===== config.mk =====
export PLATFORM = ihp-sg13g2
export DESIGN_NAME = instruction_fetch_flat
export DESIGN_NICKNAME = d
export VERILOG_FILES = /design/src/rtl/instruction_fetch_if.sv /design/src/rtl/instruction_fetch.sv /design/src/flat_wrapper.sv
export SDC_FILE = /design/constraint.sdc
export NUM_CORES = 1
export LEC_CHECK = 0
export BUFFER_PORTS_ARGS = -buffer_cell sg13g2_buf_2
export CORE_MARGIN = 25
export CORE_UTILIZATION = 35
export DETAILED_ROUTE_END_ITERATION = 10
export PLACE_DENSITY = 0.58
export SYNTH_ARGS = -nofsm -noshare
export SYNTH_HDL_FRONTEND = slang
export SYNTH_SLANG_ARGS = --single-unit

===== constraint.sdc =====
create_clock -name clk -period 2.6 [get_ports clk]
set_clock_uncertainty 0.15 [all_clocks]
set_input_delay 0.52 -clock clk [delete_from_list [all_inputs] [get_ports clk]]
set_output_delay 0.52 -clock clk [all_outputs]
set_load 0.005 [all_outputs]

===== src/rtl/instruction_fetch_if.sv =====
// Fetch-stage bus: ROM port, redirect input, and the IF/ID hand-off to decode.
interface instruction_fetch_if #(
  parameter int ADDR_W = 5
);
  logic [ADDR_W-1:0] rom_addr;
  logic [31:0]       rom_instr;
  logic              redirect_valid;
  logic [31:0]       redirect_pc;
  logic              id_ready;
  logic              if_valid;
  logic [31:0]       if_instr;
  logic [31:0]       if_pc;
  logic              halted;

  modport master (
    output rom_addr, if_valid, if_instr, if_pc, halted,
    input  rom_instr, redirect_valid, redirect_pc, id_ready
  );

  modport slave (
    input  rom_addr, if_valid, if_instr, if_pc, halted,
    output rom_instr, redirect_valid, redirect_pc, id_ready
  );
endinterface


===== src/rtl/instruction_fetch.sv =====
// Instruction fetch stage: PC register, combinational ROM lookup, IF/ID register
// with decode back-pressure, redirect flush and halt detection.
module instruction_fetch #(
  parameter int          ADDR_W     = 5,
  parameter logic [31:0] RESET_PC   = 32'h0000_0000,
  parameter logic [31:0] NOP_INSTR  = 32'h0000_0013,
  parameter logic [31:0] HALT_INSTR = 32'hFFFF_FFFF
) (
  input logic              clk,
  input logic              rst_n,
  instruction_fetch_if.master fif
);

  typedef enum logic {S_RUN, S_HALT} state_t;

  state_t      state_q, state_d;
  logic [31:0] pc_p0;
  logic        vld_p1;
  logic [31:0] instr_p1;
  logic [31:0] pc_p1;

  logic        adv;
  logic        is_halt;
  logic        drain;
  logic [31:0] redirect_aligned;

  assign fif.rom_addr = pc_p0[ADDR_W+1:2];
  assign fif.if_valid = vld_p1;
  assign fif.if_instr = instr_p1;
  assign fif.if_pc    = pc_p1;
  assign fif.halted   = (state_q == S_HALT);

  assign redirect_aligned = fif.redirect_pc & ~32'd3;

  always_comb begin
    state_d = state_q;
    adv     = (state_q == S_RUN) && (!vld_p1 || fif.id_ready);
    is_halt = (fif.rom_instr == HALT_INSTR);
    // Decode consumed the last instruction while fetch is frozen by a halt.
    drain   = !adv && vld_p1 && fif.id_ready;
    if (fif.redirect_valid) begin
      state_d = S_RUN;
    end else if (adv && is_halt) begin
      state_d = S_HALT;
    end
  end

  always_ff @(posedge clk or negedge rst_n) begin
    if (!rst_n) begin
      state_q <= S_RUN;
    end else begin
      state_q <= state_d;
    end
  end

  // Stage p0 -> p1: PC advance and IF/ID capture
  always_ff @(posedge clk or negedge rst_n) begin
    if (!rst_n) begin
      pc_p0    <= RESET_PC;
      vld_p1   <= 1'b0;
      instr_p1 <= NOP_INSTR;
      pc_p1    <= 32'h0;
    end else if (fif.redirect_valid) begin
      pc_p0    <= redirect_aligned;
      vld_p1   <= 1'b0;
      instr_p1 <= NOP_INSTR;
    end else if (adv) begin
      instr_p1 <= fif.rom_instr;
      pc_p1    <= pc_p0;
      vld_p1   <= 1'b1;
      if (!is_halt) begin
        pc_p0 <= pc_p0 + 32'd4;
      end
    end else if (drain) begin
      vld_p1   <= 1'b0;
      instr_p1 <= NOP_INSTR;
    end
  end

endmodule


===== src/flat_wrapper.sv =====
// flat-port wrapper written by rule: the top's interface ports become plain ports
module instruction_fetch_flat 
#(
  parameter int          ADDR_W     = 5,
  parameter logic [31:0] RESET_PC   = 32'h0000_0000,
  parameter logic [31:0] NOP_INSTR  = 32'h0000_0013,
  parameter logic [31:0] HALT_INSTR = 32'hFFFF_FFFF
)
  (clk, rst_n, fif_rom_addr, fif_if_valid, fif_if_instr, fif_if_pc, fif_halted, fif_rom_instr, fif_redirect_valid, fif_redirect_pc, fif_id_ready);
  instruction_fetch_if #(.ADDR_W(ADDR_W)) fif_i ();
  input logic clk;
  input logic rst_n;
  output wire logic [$bits(fif_i.rom_addr)-1:0] fif_rom_addr;
  output wire logic [$bits(fif_i.if_valid)-1:0] fif_if_valid;
  output wire logic [$bits(fif_i.if_instr)-1:0] fif_if_instr;
  output wire logic [$bits(fif_i.if_pc)-1:0] fif_if_pc;
  output wire logic [$bits(fif_i.halted)-1:0] fif_halted;
  input wire logic [$bits(fif_i.rom_instr)-1:0] fif_rom_instr;
  input wire logic [$bits(fif_i.redirect_valid)-1:0] fif_redirect_valid;
  input wire logic [$bits(fif_i.redirect_pc)-1:0] fif_redirect_pc;
  input wire logic [$bits(fif_i.id_ready)-1:0] fif_id_ready;
  assign fif_rom_addr = fif_i.rom_addr;
  assign fif_if_valid = fif_i.if_valid;
  assign fif_if_instr = fif_i.if_instr;
  assign fif_if_pc = fif_i.if_pc;
  assign fif_halted = fif_i.halted;
  assign fif_i.rom_instr = fif_rom_instr;
  assign fif_i.redirect_valid = fif_redirect_valid;
  assign fif_i.redirect_pc = fif_redirect_pc;
  assign fif_i.id_ready = fif_id_ready;
  instruction_fetch #(.ADDR_W(ADDR_W), .RESET_PC(RESET_PC), .NOP_INSTR(NOP_INSTR), .HALT_INSTR(HALT_INSTR)) u_core (.clk(clk), .rst_n(rst_n), .fif(fif_i));
endmodule

* Yosys cells after proc, flatten, opt, wreduce, memory -nomap -nowiden *
Cells that the tools add are included.

storage, ports and cells
  output and inout port bits = 71
  word-level logic and storage cells = 33
  input port bits = 68
  flip-flop bits (word level) = 98

cells by class
  equality and inequality tests = 2
  reductions and logical operators = 12
  add/subtract/negate cells = 1
  multiplexer cells = 11
  bitwise logic cells = 2

operators with widths
  operator                                                          count
  32-bit 2-to-1 mux                                                 6
  32-bit by 3-bit adder with 32-bit output (second input constant)  1
  32-bit == test (second input constant)                            1
  1-bit 2-to-1 mux                                                  5
  1-bit logical AND                                                 4
  2-bit AND reduction                                               2
  2-bit nonzero test                                                2
  3-bit nonzero test                                                1
  1-bit logical NOT                                                 2
  2-bit != test (second input constant)                             1
  1-bit NOT                                                         2
  1-bit logical OR                                                  1

* Longest topological paths before layout *
Gate-level depths: netlist (run 1).

  depth after elaboration = 9
  mapped depth = 7
  depth with buffers taken out = 6

* Worst setup path after synthesis (run 1) *
OpenSTA, ideal clock, no wires.

  kind = input to register
  from = input port fif_rom_instr[15]
  to = register u_core.pc_p0[23]
  path slack = 0.962 ns
  required time = 2.324 ns
  path buffers = 1
  data arrival time = 1.362 ns
  setup time = 0.126 ns
  stages on the path = 7
  path through = nand4_1 -> nor4_1 -> a21oi_2 -> buf_2 -> nand4_1 -> xor2_1 -> o21ai_1

between the ends
  cells in the longest elaborated chain, start to end = 3

ends and longest elaborated chain
  what                           RTL line                 RTL
  start, declared                flat_wrapper.sv:18       input wire logic [$bits(fif_i.rom_instr)-1:0] fif_rom_instr;
  32-bit == test                 instruction_fetch.sv:38  is_halt = (fif.rom_instr == HALT_INSTR);
  2-bit != test (no line)        --
  2-bit AND reduction (no line)  --
  end signal, assigned           instruction_fetch.sv:64  pc_p0 <= redirect_aligned;
  end signal, assigned           instruction_fetch.sv:72  pc_p0 <= pc_p0 + 32'd4;
  end, declared                  instruction_fetch.sv:17  logic [31:0] pc_p0;

No other way between the ends.
A chain may end at the register's enable or synchronous reset.

* Worst setup path after layout (run 1) *
  from = input port fif_rom_instr[31]
  to = register u_core.pc_p0[27]

Same word-level chain as after synthesis.

==> metrics.yaml, run 1 <==
sta:
  finalCritPeriodShare_pct: 68.2
  grt_setup_unrepaired: "false"
  fin_crit_ns: 1.77
  slew_viol_final: 0
  max_freq_mhz: 564
  hold_viol_final: 0
  fin_tns_setup_ns: 0
  slew_headroom_pct: 86.7
  worstMarginPinSlew_ns: 0.334
  drv_fanout: 1
  setup_viol: 0
clock_network:
  cts-resized-gates: 0
  htreeDepth: 4
  root_buffer: "buf_8"
  clockBufferDepth: 2
  cts_tree: "done"
  clk_latency_ns: 0.30
  cts_inserted_buffers: 17
  post-cts-setup-buffer-count: 0
  hold_buffers: 0
  clk_pin_slew_ns: 0.03
  cts.sinks: 94
placed_design:
  placed_area_um2: 8920
  dp_hpwl_um: 13800
  io_buffers: 134
  gp_congestion: 0.586
logic_synthesis:
  ys_warn_count: 1
  ys_seq_elements: 94
  synth_cell_type_count: 23
  synth_area_per_cell_um2: 19.8
  syn_area_um2: 7580
  yosysMostFrequentCell: "dfrbpq_1"
  netlist.area_leader.share_pct: 60.7
  synth_top_cells_by_area: "dfrbpq_1 (61%), mux2_1 (7.7%), xor2_1 (5.0%), a22oi_1 (4.1%), o21ai_1 (3.7%)"
  ys_seq_area_share_pct: 60.7
  synthTopCellsByCount: "dfrbpq_1 (94), nand2_1 (36), inv_1 (32), mux2_1 (32), o21ai_1 (31)"
  synth_flop_cell: "dfrbpq_1"
  synth.largest_area_cell: "dfrbpq_1"
  syn_inst: 383
detailed_routing:
  drtAntennaViolNets: 0
  route.detailed.drc: 0
  vias: 3170
  wl_um: 16700
  drt-wirelength-per-cell_um: 30.2
  drt_iter0_markers: 132
  dr.pass1.iters: 4
  vias_per_cell: 5.73
hold_path:
  min_from: "u_core.fif.if_instr[1]$_DFFE_PN1P_"
  hold_path_end: "u_core.fif.if_instr[1]$_DFFE_PN1P_"
  hold_depth: 2
  min_path_type: "register to register"
floorplan:
  initial_utilization_pct: 36.1
  fp-row-count: 38
  fp.dieH_um: 197
  core-area_um2: 21000
  dieArea_um2: 38900
  taps: 0
  die_w_um: 197
  io_pins: 139
run_status:
  status: "complete, but fails checks"
  violations: "max-fanout violations"
setup_path:
  r2r_cells: 7
  setup.worst_path.start_class: "input port"
  path_class: "input port to register"
  slowest_delay_ns: 0.33
  worstPathRequired_ns: 2.62
  arrival_ns: 1.80
  r2r-end: "u_core.pc_p0[20]$_DFFE_PN0P_"
  rrSetupSlack_ns: 0.85
  cp_cell_sequence: "buf_2 -> nand4_1 -> nor4_1 -> a21oi_2 -> buf_1 -> nand4_1 -> xor2_1 -> o21ai_1"
  crit_top_cell: "nand4_1"
  cp_num_buf_inv: 2
  endpoint_kind: "register"
  slowest_stage: "nor4_1"
  timing.rr.start: "u_core.pc_p0[2]$_DFFE_PN0P_"
  crit_family: "simple AND/OR/NAND/NOR gates"
  crit_fanout: 8
pwr:
  p_per_area_nw_per_um2: 399
  power_leakage_nw: 770
  ir_drop_mv: 5.98
global_routing:
  track_usage_pct: 5.84
  grt_pass1_vias: 3479
  grt_max_degree: 17
  antenna_found_initial: 0
  grt_pass1_wl_um: 24900
  grt_overflow: 0
cells_and_area:
  final_nets: 621
  post-route-cell-area_um2: 9680
  num_antenna_cells: 0
  drive_gt1_share_pct: 28.0
  area_growth_pct: 27.7
run:
  maxCapViolCount: 0
worst max path at each step:
stage	start	end	cells past startpoint
global route	fif_rom_instr[31]	u_core.pc_p0[27]$_DFFE_PN0P_	8
detailed placement	fif_rom_instr[31]	u_core.pc_p0[27]$_DFFE_PN0P_	8
finish	fif_rom_instr[31]	u_core.pc_p0[27]$_DFFE_PN0P_	8
global placement	fif_rom_instr[31]	u_core.pc_p0[22]$_DFFE_PN0P_	8
floorplan	fif_rom_instr[15]	u_core.pc_p0[23]$_DFFE_PN0P_	7
CTS	fif_rom_instr[31]	u_core.pc_p0[22]$_DFFE_PN0P_	8
worst reg2reg max path, stage delays in order, from the launching register on:
cell,delay [ns]
dfrbpq_1,0.24
and3_2,0.19
and4_1,0.29
and3_1,0.21
buf_1,0.16
nand4_1,0.16
xor2_1,0.13
o21ai_1,0.09
metal layers:
layer	track usage (%)	vias to the layer above	routed length (um)	part of all wire, %
Metal1	-	1737	-	-
Metal2	12.9	1411	8090	48
Metal3	10.7	22	8500	51
Metal4	0	0	89	0.53
Metal5	0	-	0	0
final cells by class:
class / instances / area [um^2]
fill: 1259 / 11300
clock buffer: 17 / 749
inverter: 32 / 174
tie: 2 / 14.5
timing repair buffer: 178 / 1540
multi-input combinational: 228 / 2590
clock inverter: 2 / 10.9
sequential: 94 / 4600
cells in the final DEF (no fill, tap or decap):
cell type	instances
nand3_1	13
buf_16	16
and4_1	4
nand2_1	36
and2_1	9
inv_1	34
o21ai_1	31
xor2_1	26
buf_8	1
nand2b_1	4
xnor2_1	4
tielo	2
nor2_1	5
and3_2	1
a22oi_1	29
mux2_1	32
nor4_1	4
buf_2	136
a21oi_1	3
nor2b_1	1
nand4_1	23
a21oi_2	1
buf_1	42
and3_1	2
dfrbpq_1	94
power by group:
part | internal, mW | switching (mW)
Combinational | 0.178 | 0.142
Clock | 0.922 | 0.421
Sequential | 2.13 | 0.0693
Total | 3.23 | 0.632
per-stage QoR:
step	instances	worst slack (ns)	util (%)	total power [mW]	hold slack [ns]
after floorplan	384	0.962	-	2.34	0.113
after global placement	534	0.456	42.4	2.54	0.123
after detailed placement	534	0.475	42.4	2.55	0.128
after CTS	553	0.790	46.0	3.91	0.136
after global routing	553	0.679	46.0	4.00	0.160
final	553	0.827	46.0	3.86	0.130
state kept, by name, summed over array words and instances (netlist names):
register,count
u_core.pc_p0,30
u_core.fif.if_instr,32
u_core.fif.if_pc,30
u_core.fif.if_valid,1
u_core.fif.halted,1
cells by family (layout without fill, tap and decap cells):
group | Yosys count | count (layout) | share of synthesized area [%]
AND/OR/NAND/NOR | 102 | 102 | 12.3
flip-flops | 94 | 94 | 60.7
AO/OA/AOI/OAI | 64 | 64 | 8.41
buffers and inverters | 60 | 229 | 5.05
multiplexers | 32 | 32 | 7.66
XOR/XNOR | 30 | 30 | 5.74
other | 1 | 2 | 0.0957
(Power assumes the default switching activity.)
==> inputs of run 2 (changes only) <==
Settings changed: PLACE_DENSITY 0.58 to 0.61.
Clock period 2.6 ns to 1.5 ns, I/O delays scaled along.
==> run 2 against run 1 <==
Net effect:
- the flow still finishes with violations (max-fanout violations)
- critical path depth fell by 2
- first-iteration DRC count is 20% higher
- register-to-register slack got worse by 0.78 ns
- setup slack got worse by 0.75 ns
- combinational power increased by 99%
- routed wire length up 4.9%
==> metrics.yaml, run 2 (same netlist as run 1, synthesis figures left out) <==
global_routing:
  grt_pass1_vias: 3669  # +5.5%
  grt_pass1_wl_um: 26400  # +5.8%
  use_metal3_pct: 10.8  # +0.11 points
  track_usage_pct: 6.10  # +0.26 points
  use_metal4_pct: 0  # unchanged
  top_usage_layer: "Metal2"
  antenna_found_initial: 0  # unchanged
  grt_overflow: 0  # unchanged
  grt_max_degree: 17  # unchanged
  grt.metal2_usage_pct: 13.9  # +1.0 points
cells_and_area:
  num_antenna_cells: 0  # unchanged
  fin_cells: 621  # +12%
  fin_util_pct: 49.0  # +3.0 points
  drive_gt1_share_pct: 28.5  # +0.47 points
  area_growth_pct: 36.0
  layout_commonest_cell: "buf_2"
  largest_register_ffs: 32  # unchanged
  final_nets: 689  # +11%
  fillCellCount: 1212  # -3.7%
  layout_common_cells: "buf_2 (143), dfrbpq_1 (94), buf_1 (92)"
setup_path:
  slowest_delay_ns: 0.22  # -0.11 ns
  crit_family: "simple AND/OR/NAND/NOR gates"
  cp_cell_sequence: "and3_2 -> and4_2 -> nand4_1 -> nor4_1 -> xnor2_1 -> o21ai_1"
  crit_fanout: 4  # -4
  endpoint_kind: "register"
  slowest_stage: "and4_2"
  setup.worst_path.start_class: "register"
  worstPathRequired_ns: 1.52  # -1.10 ns
  cp_num_buf_inv: 0  # -2
  arrival_ns: 1.45  # -0.35 ns
  path_class: "register to register"
detailed_routing:
  vias: 3387  # +6.8%
  drt_iter0_markers: 158  # +20%
  wl_um: 17500  # +4.9%
  drt-wirelength-per-cell_um: 28.2  # -6.6%
  drtAntennaViolNets: 0  # unchanged
  vias_per_cell: 5.45  # -4.9%
  route.detailed.drc: 0  # unchanged
  dr.pass1.iters: 4  # unchanged
sta:
  drv_fanout: 1  # unchanged
  fin_crit_ns: 1.43
  hold_viol_final: 0  # unchanged
  finalCritPeriodShare_pct: 95.1
  grt_setup_unrepaired: "true"
  worstMarginPinSlew_ns: 0.324  # -0.00918 ns
  slew_headroom_pct: 87.1  # +0.37 points
  max_freq_mhz: 701
  slew_viol_final: 0  # unchanged
  setup_viol: 0  # unchanged
  worst_slack_ns: 0.0738  # -0.754 ns
floorplan:
  die_w_um: 197  # unchanged
  initial_utilization_pct: 36.1  # unchanged
  fp.dieH_um: 197  # unchanged
  taps: 0  # unchanged
  fp-row-count: 38  # unchanged
  io_pins: 139  # unchanged
  core-area_um2: 21000  # unchanged
  dieArea_um2: 38900  # unchanged
pwr:
  power_leakage_nw: 739  # -4.0%
  total_power_mw: 6.76  # +75%
  p_per_area_nw_per_um2: 656  # +64%
  ir_drop_mv: 23.6  # +290%
clock_network:
  htreeDepth: 4  # unchanged
  cts.sinks: 94  # unchanged
  cts_inserted_buffers: 17  # unchanged
  clockBufferDepth: 2  # unchanged
  root_buffer: "buf_8"
  clk_pin_slew_ns: 0.03  # about the same
  cts_tree: "done"
  clk_latency_ns: 0.29  # about the same
run_status:
  violations: "max-fanout violations"
  status: "complete, but fails checks"
placed_design:
  dp.cells: 598  # +12%
  gp_congestion: 0.573  # -2.2%
  io_buffers: 134  # unchanged
  place_ws_ns: -0.260  # -0.735 ns
  dp_hpwl_um: 14500  # +4.8%
run:
  maxCapViolCount: 0  # unchanged
hold_path:
  min_path_type: "input port to register"
==> run 2: cell types whose count changed in the layout (fill, tap and decap cells not counted), sizes merged <==
cell  change
buf      +68
==> run 2: final timing paths <==
check / from / end / slack, ns / cells past startpoint
hold reg to reg: u_core.fif.if_instr[4]$_DFFE_PN1P_ / u_core.fif.if_instr[4]$_DFFE_PN1P_ / 0.13 / 2
hold / removal: fif_redirect_pc[11] / u_core.pc_p0[11]$_DFFE_PN0P_ / 0.02 / 3
setup reg to reg: u_core.pc_p0[4]$_DFFE_PN0P_ / u_core.pc_p0[31]$_DFFE_PN0P_ / 0.07 / 6
max in group asynchronous: rst_n / u_core.fif.if_pc[10]$_DFFE_PN0P_ / 0.71 / 3
setup / recovery: u_core.pc_p0[4]$_DFFE_PN0P_ / u_core.pc_p0[31]$_DFFE_PN0P_ / 0.07 / 6
min in group asynchronous: rst_n / u_core.pc_p0[3]$_DFFE_PN0P_ / 0.20 / 2
==> run 2: what timing repair did <==
action	in CTS	in global routing
endpoints found under the setup margin	0	23
setup buffers	0	4
hold buffers	0	0
resized for setup	0	5
==> run 2: area by class of cell <==
type,count,area (um^2),area share [%]
clock inverters,2,10.9,0.106
clock buffers,17,749,7.27
repair buffers,246,2140,20.8
flip-flops and latches,94,4600,44.7
multi-input cells,228,2620,25.4
inverters,32,174,1.69
tie cells,2,14.5,0.141
==> run 2: tightest hold or removal path: stages <==
cell and delay (ns):
buf_2 0.06, nand2_1 0.04, o21ai_1 0.04
==> run 2: through the flow <==
step | hold slack (ns) | cell area (um^2) | setup TNS (ns)
after floorplan | 0.113 | 7590 | 0
after global placement | 0.125 | 9490 | -4.30
after detailed placement | 0.127 | 9490 | -6.64
after CTS | 0.00396 | 10200 | 0
after global routing | 0.00175 | 10300 | -0.0819
final | 0.0244 | 10300 | 0
==> run 2: per-layer routing <==
layer	wire (um)	vias to the layer above
Metal5	0	-
Metal4	54	0
Metal3	8710	18
Metal2	8740	1497
Metal1	-	1872
==> run 2: power by group <==
group          switching, mW  internal, mW
sequential             0.100          3.69
combinational          0.286         0.351
clock                  0.734          1.60
total                   1.12          5.64
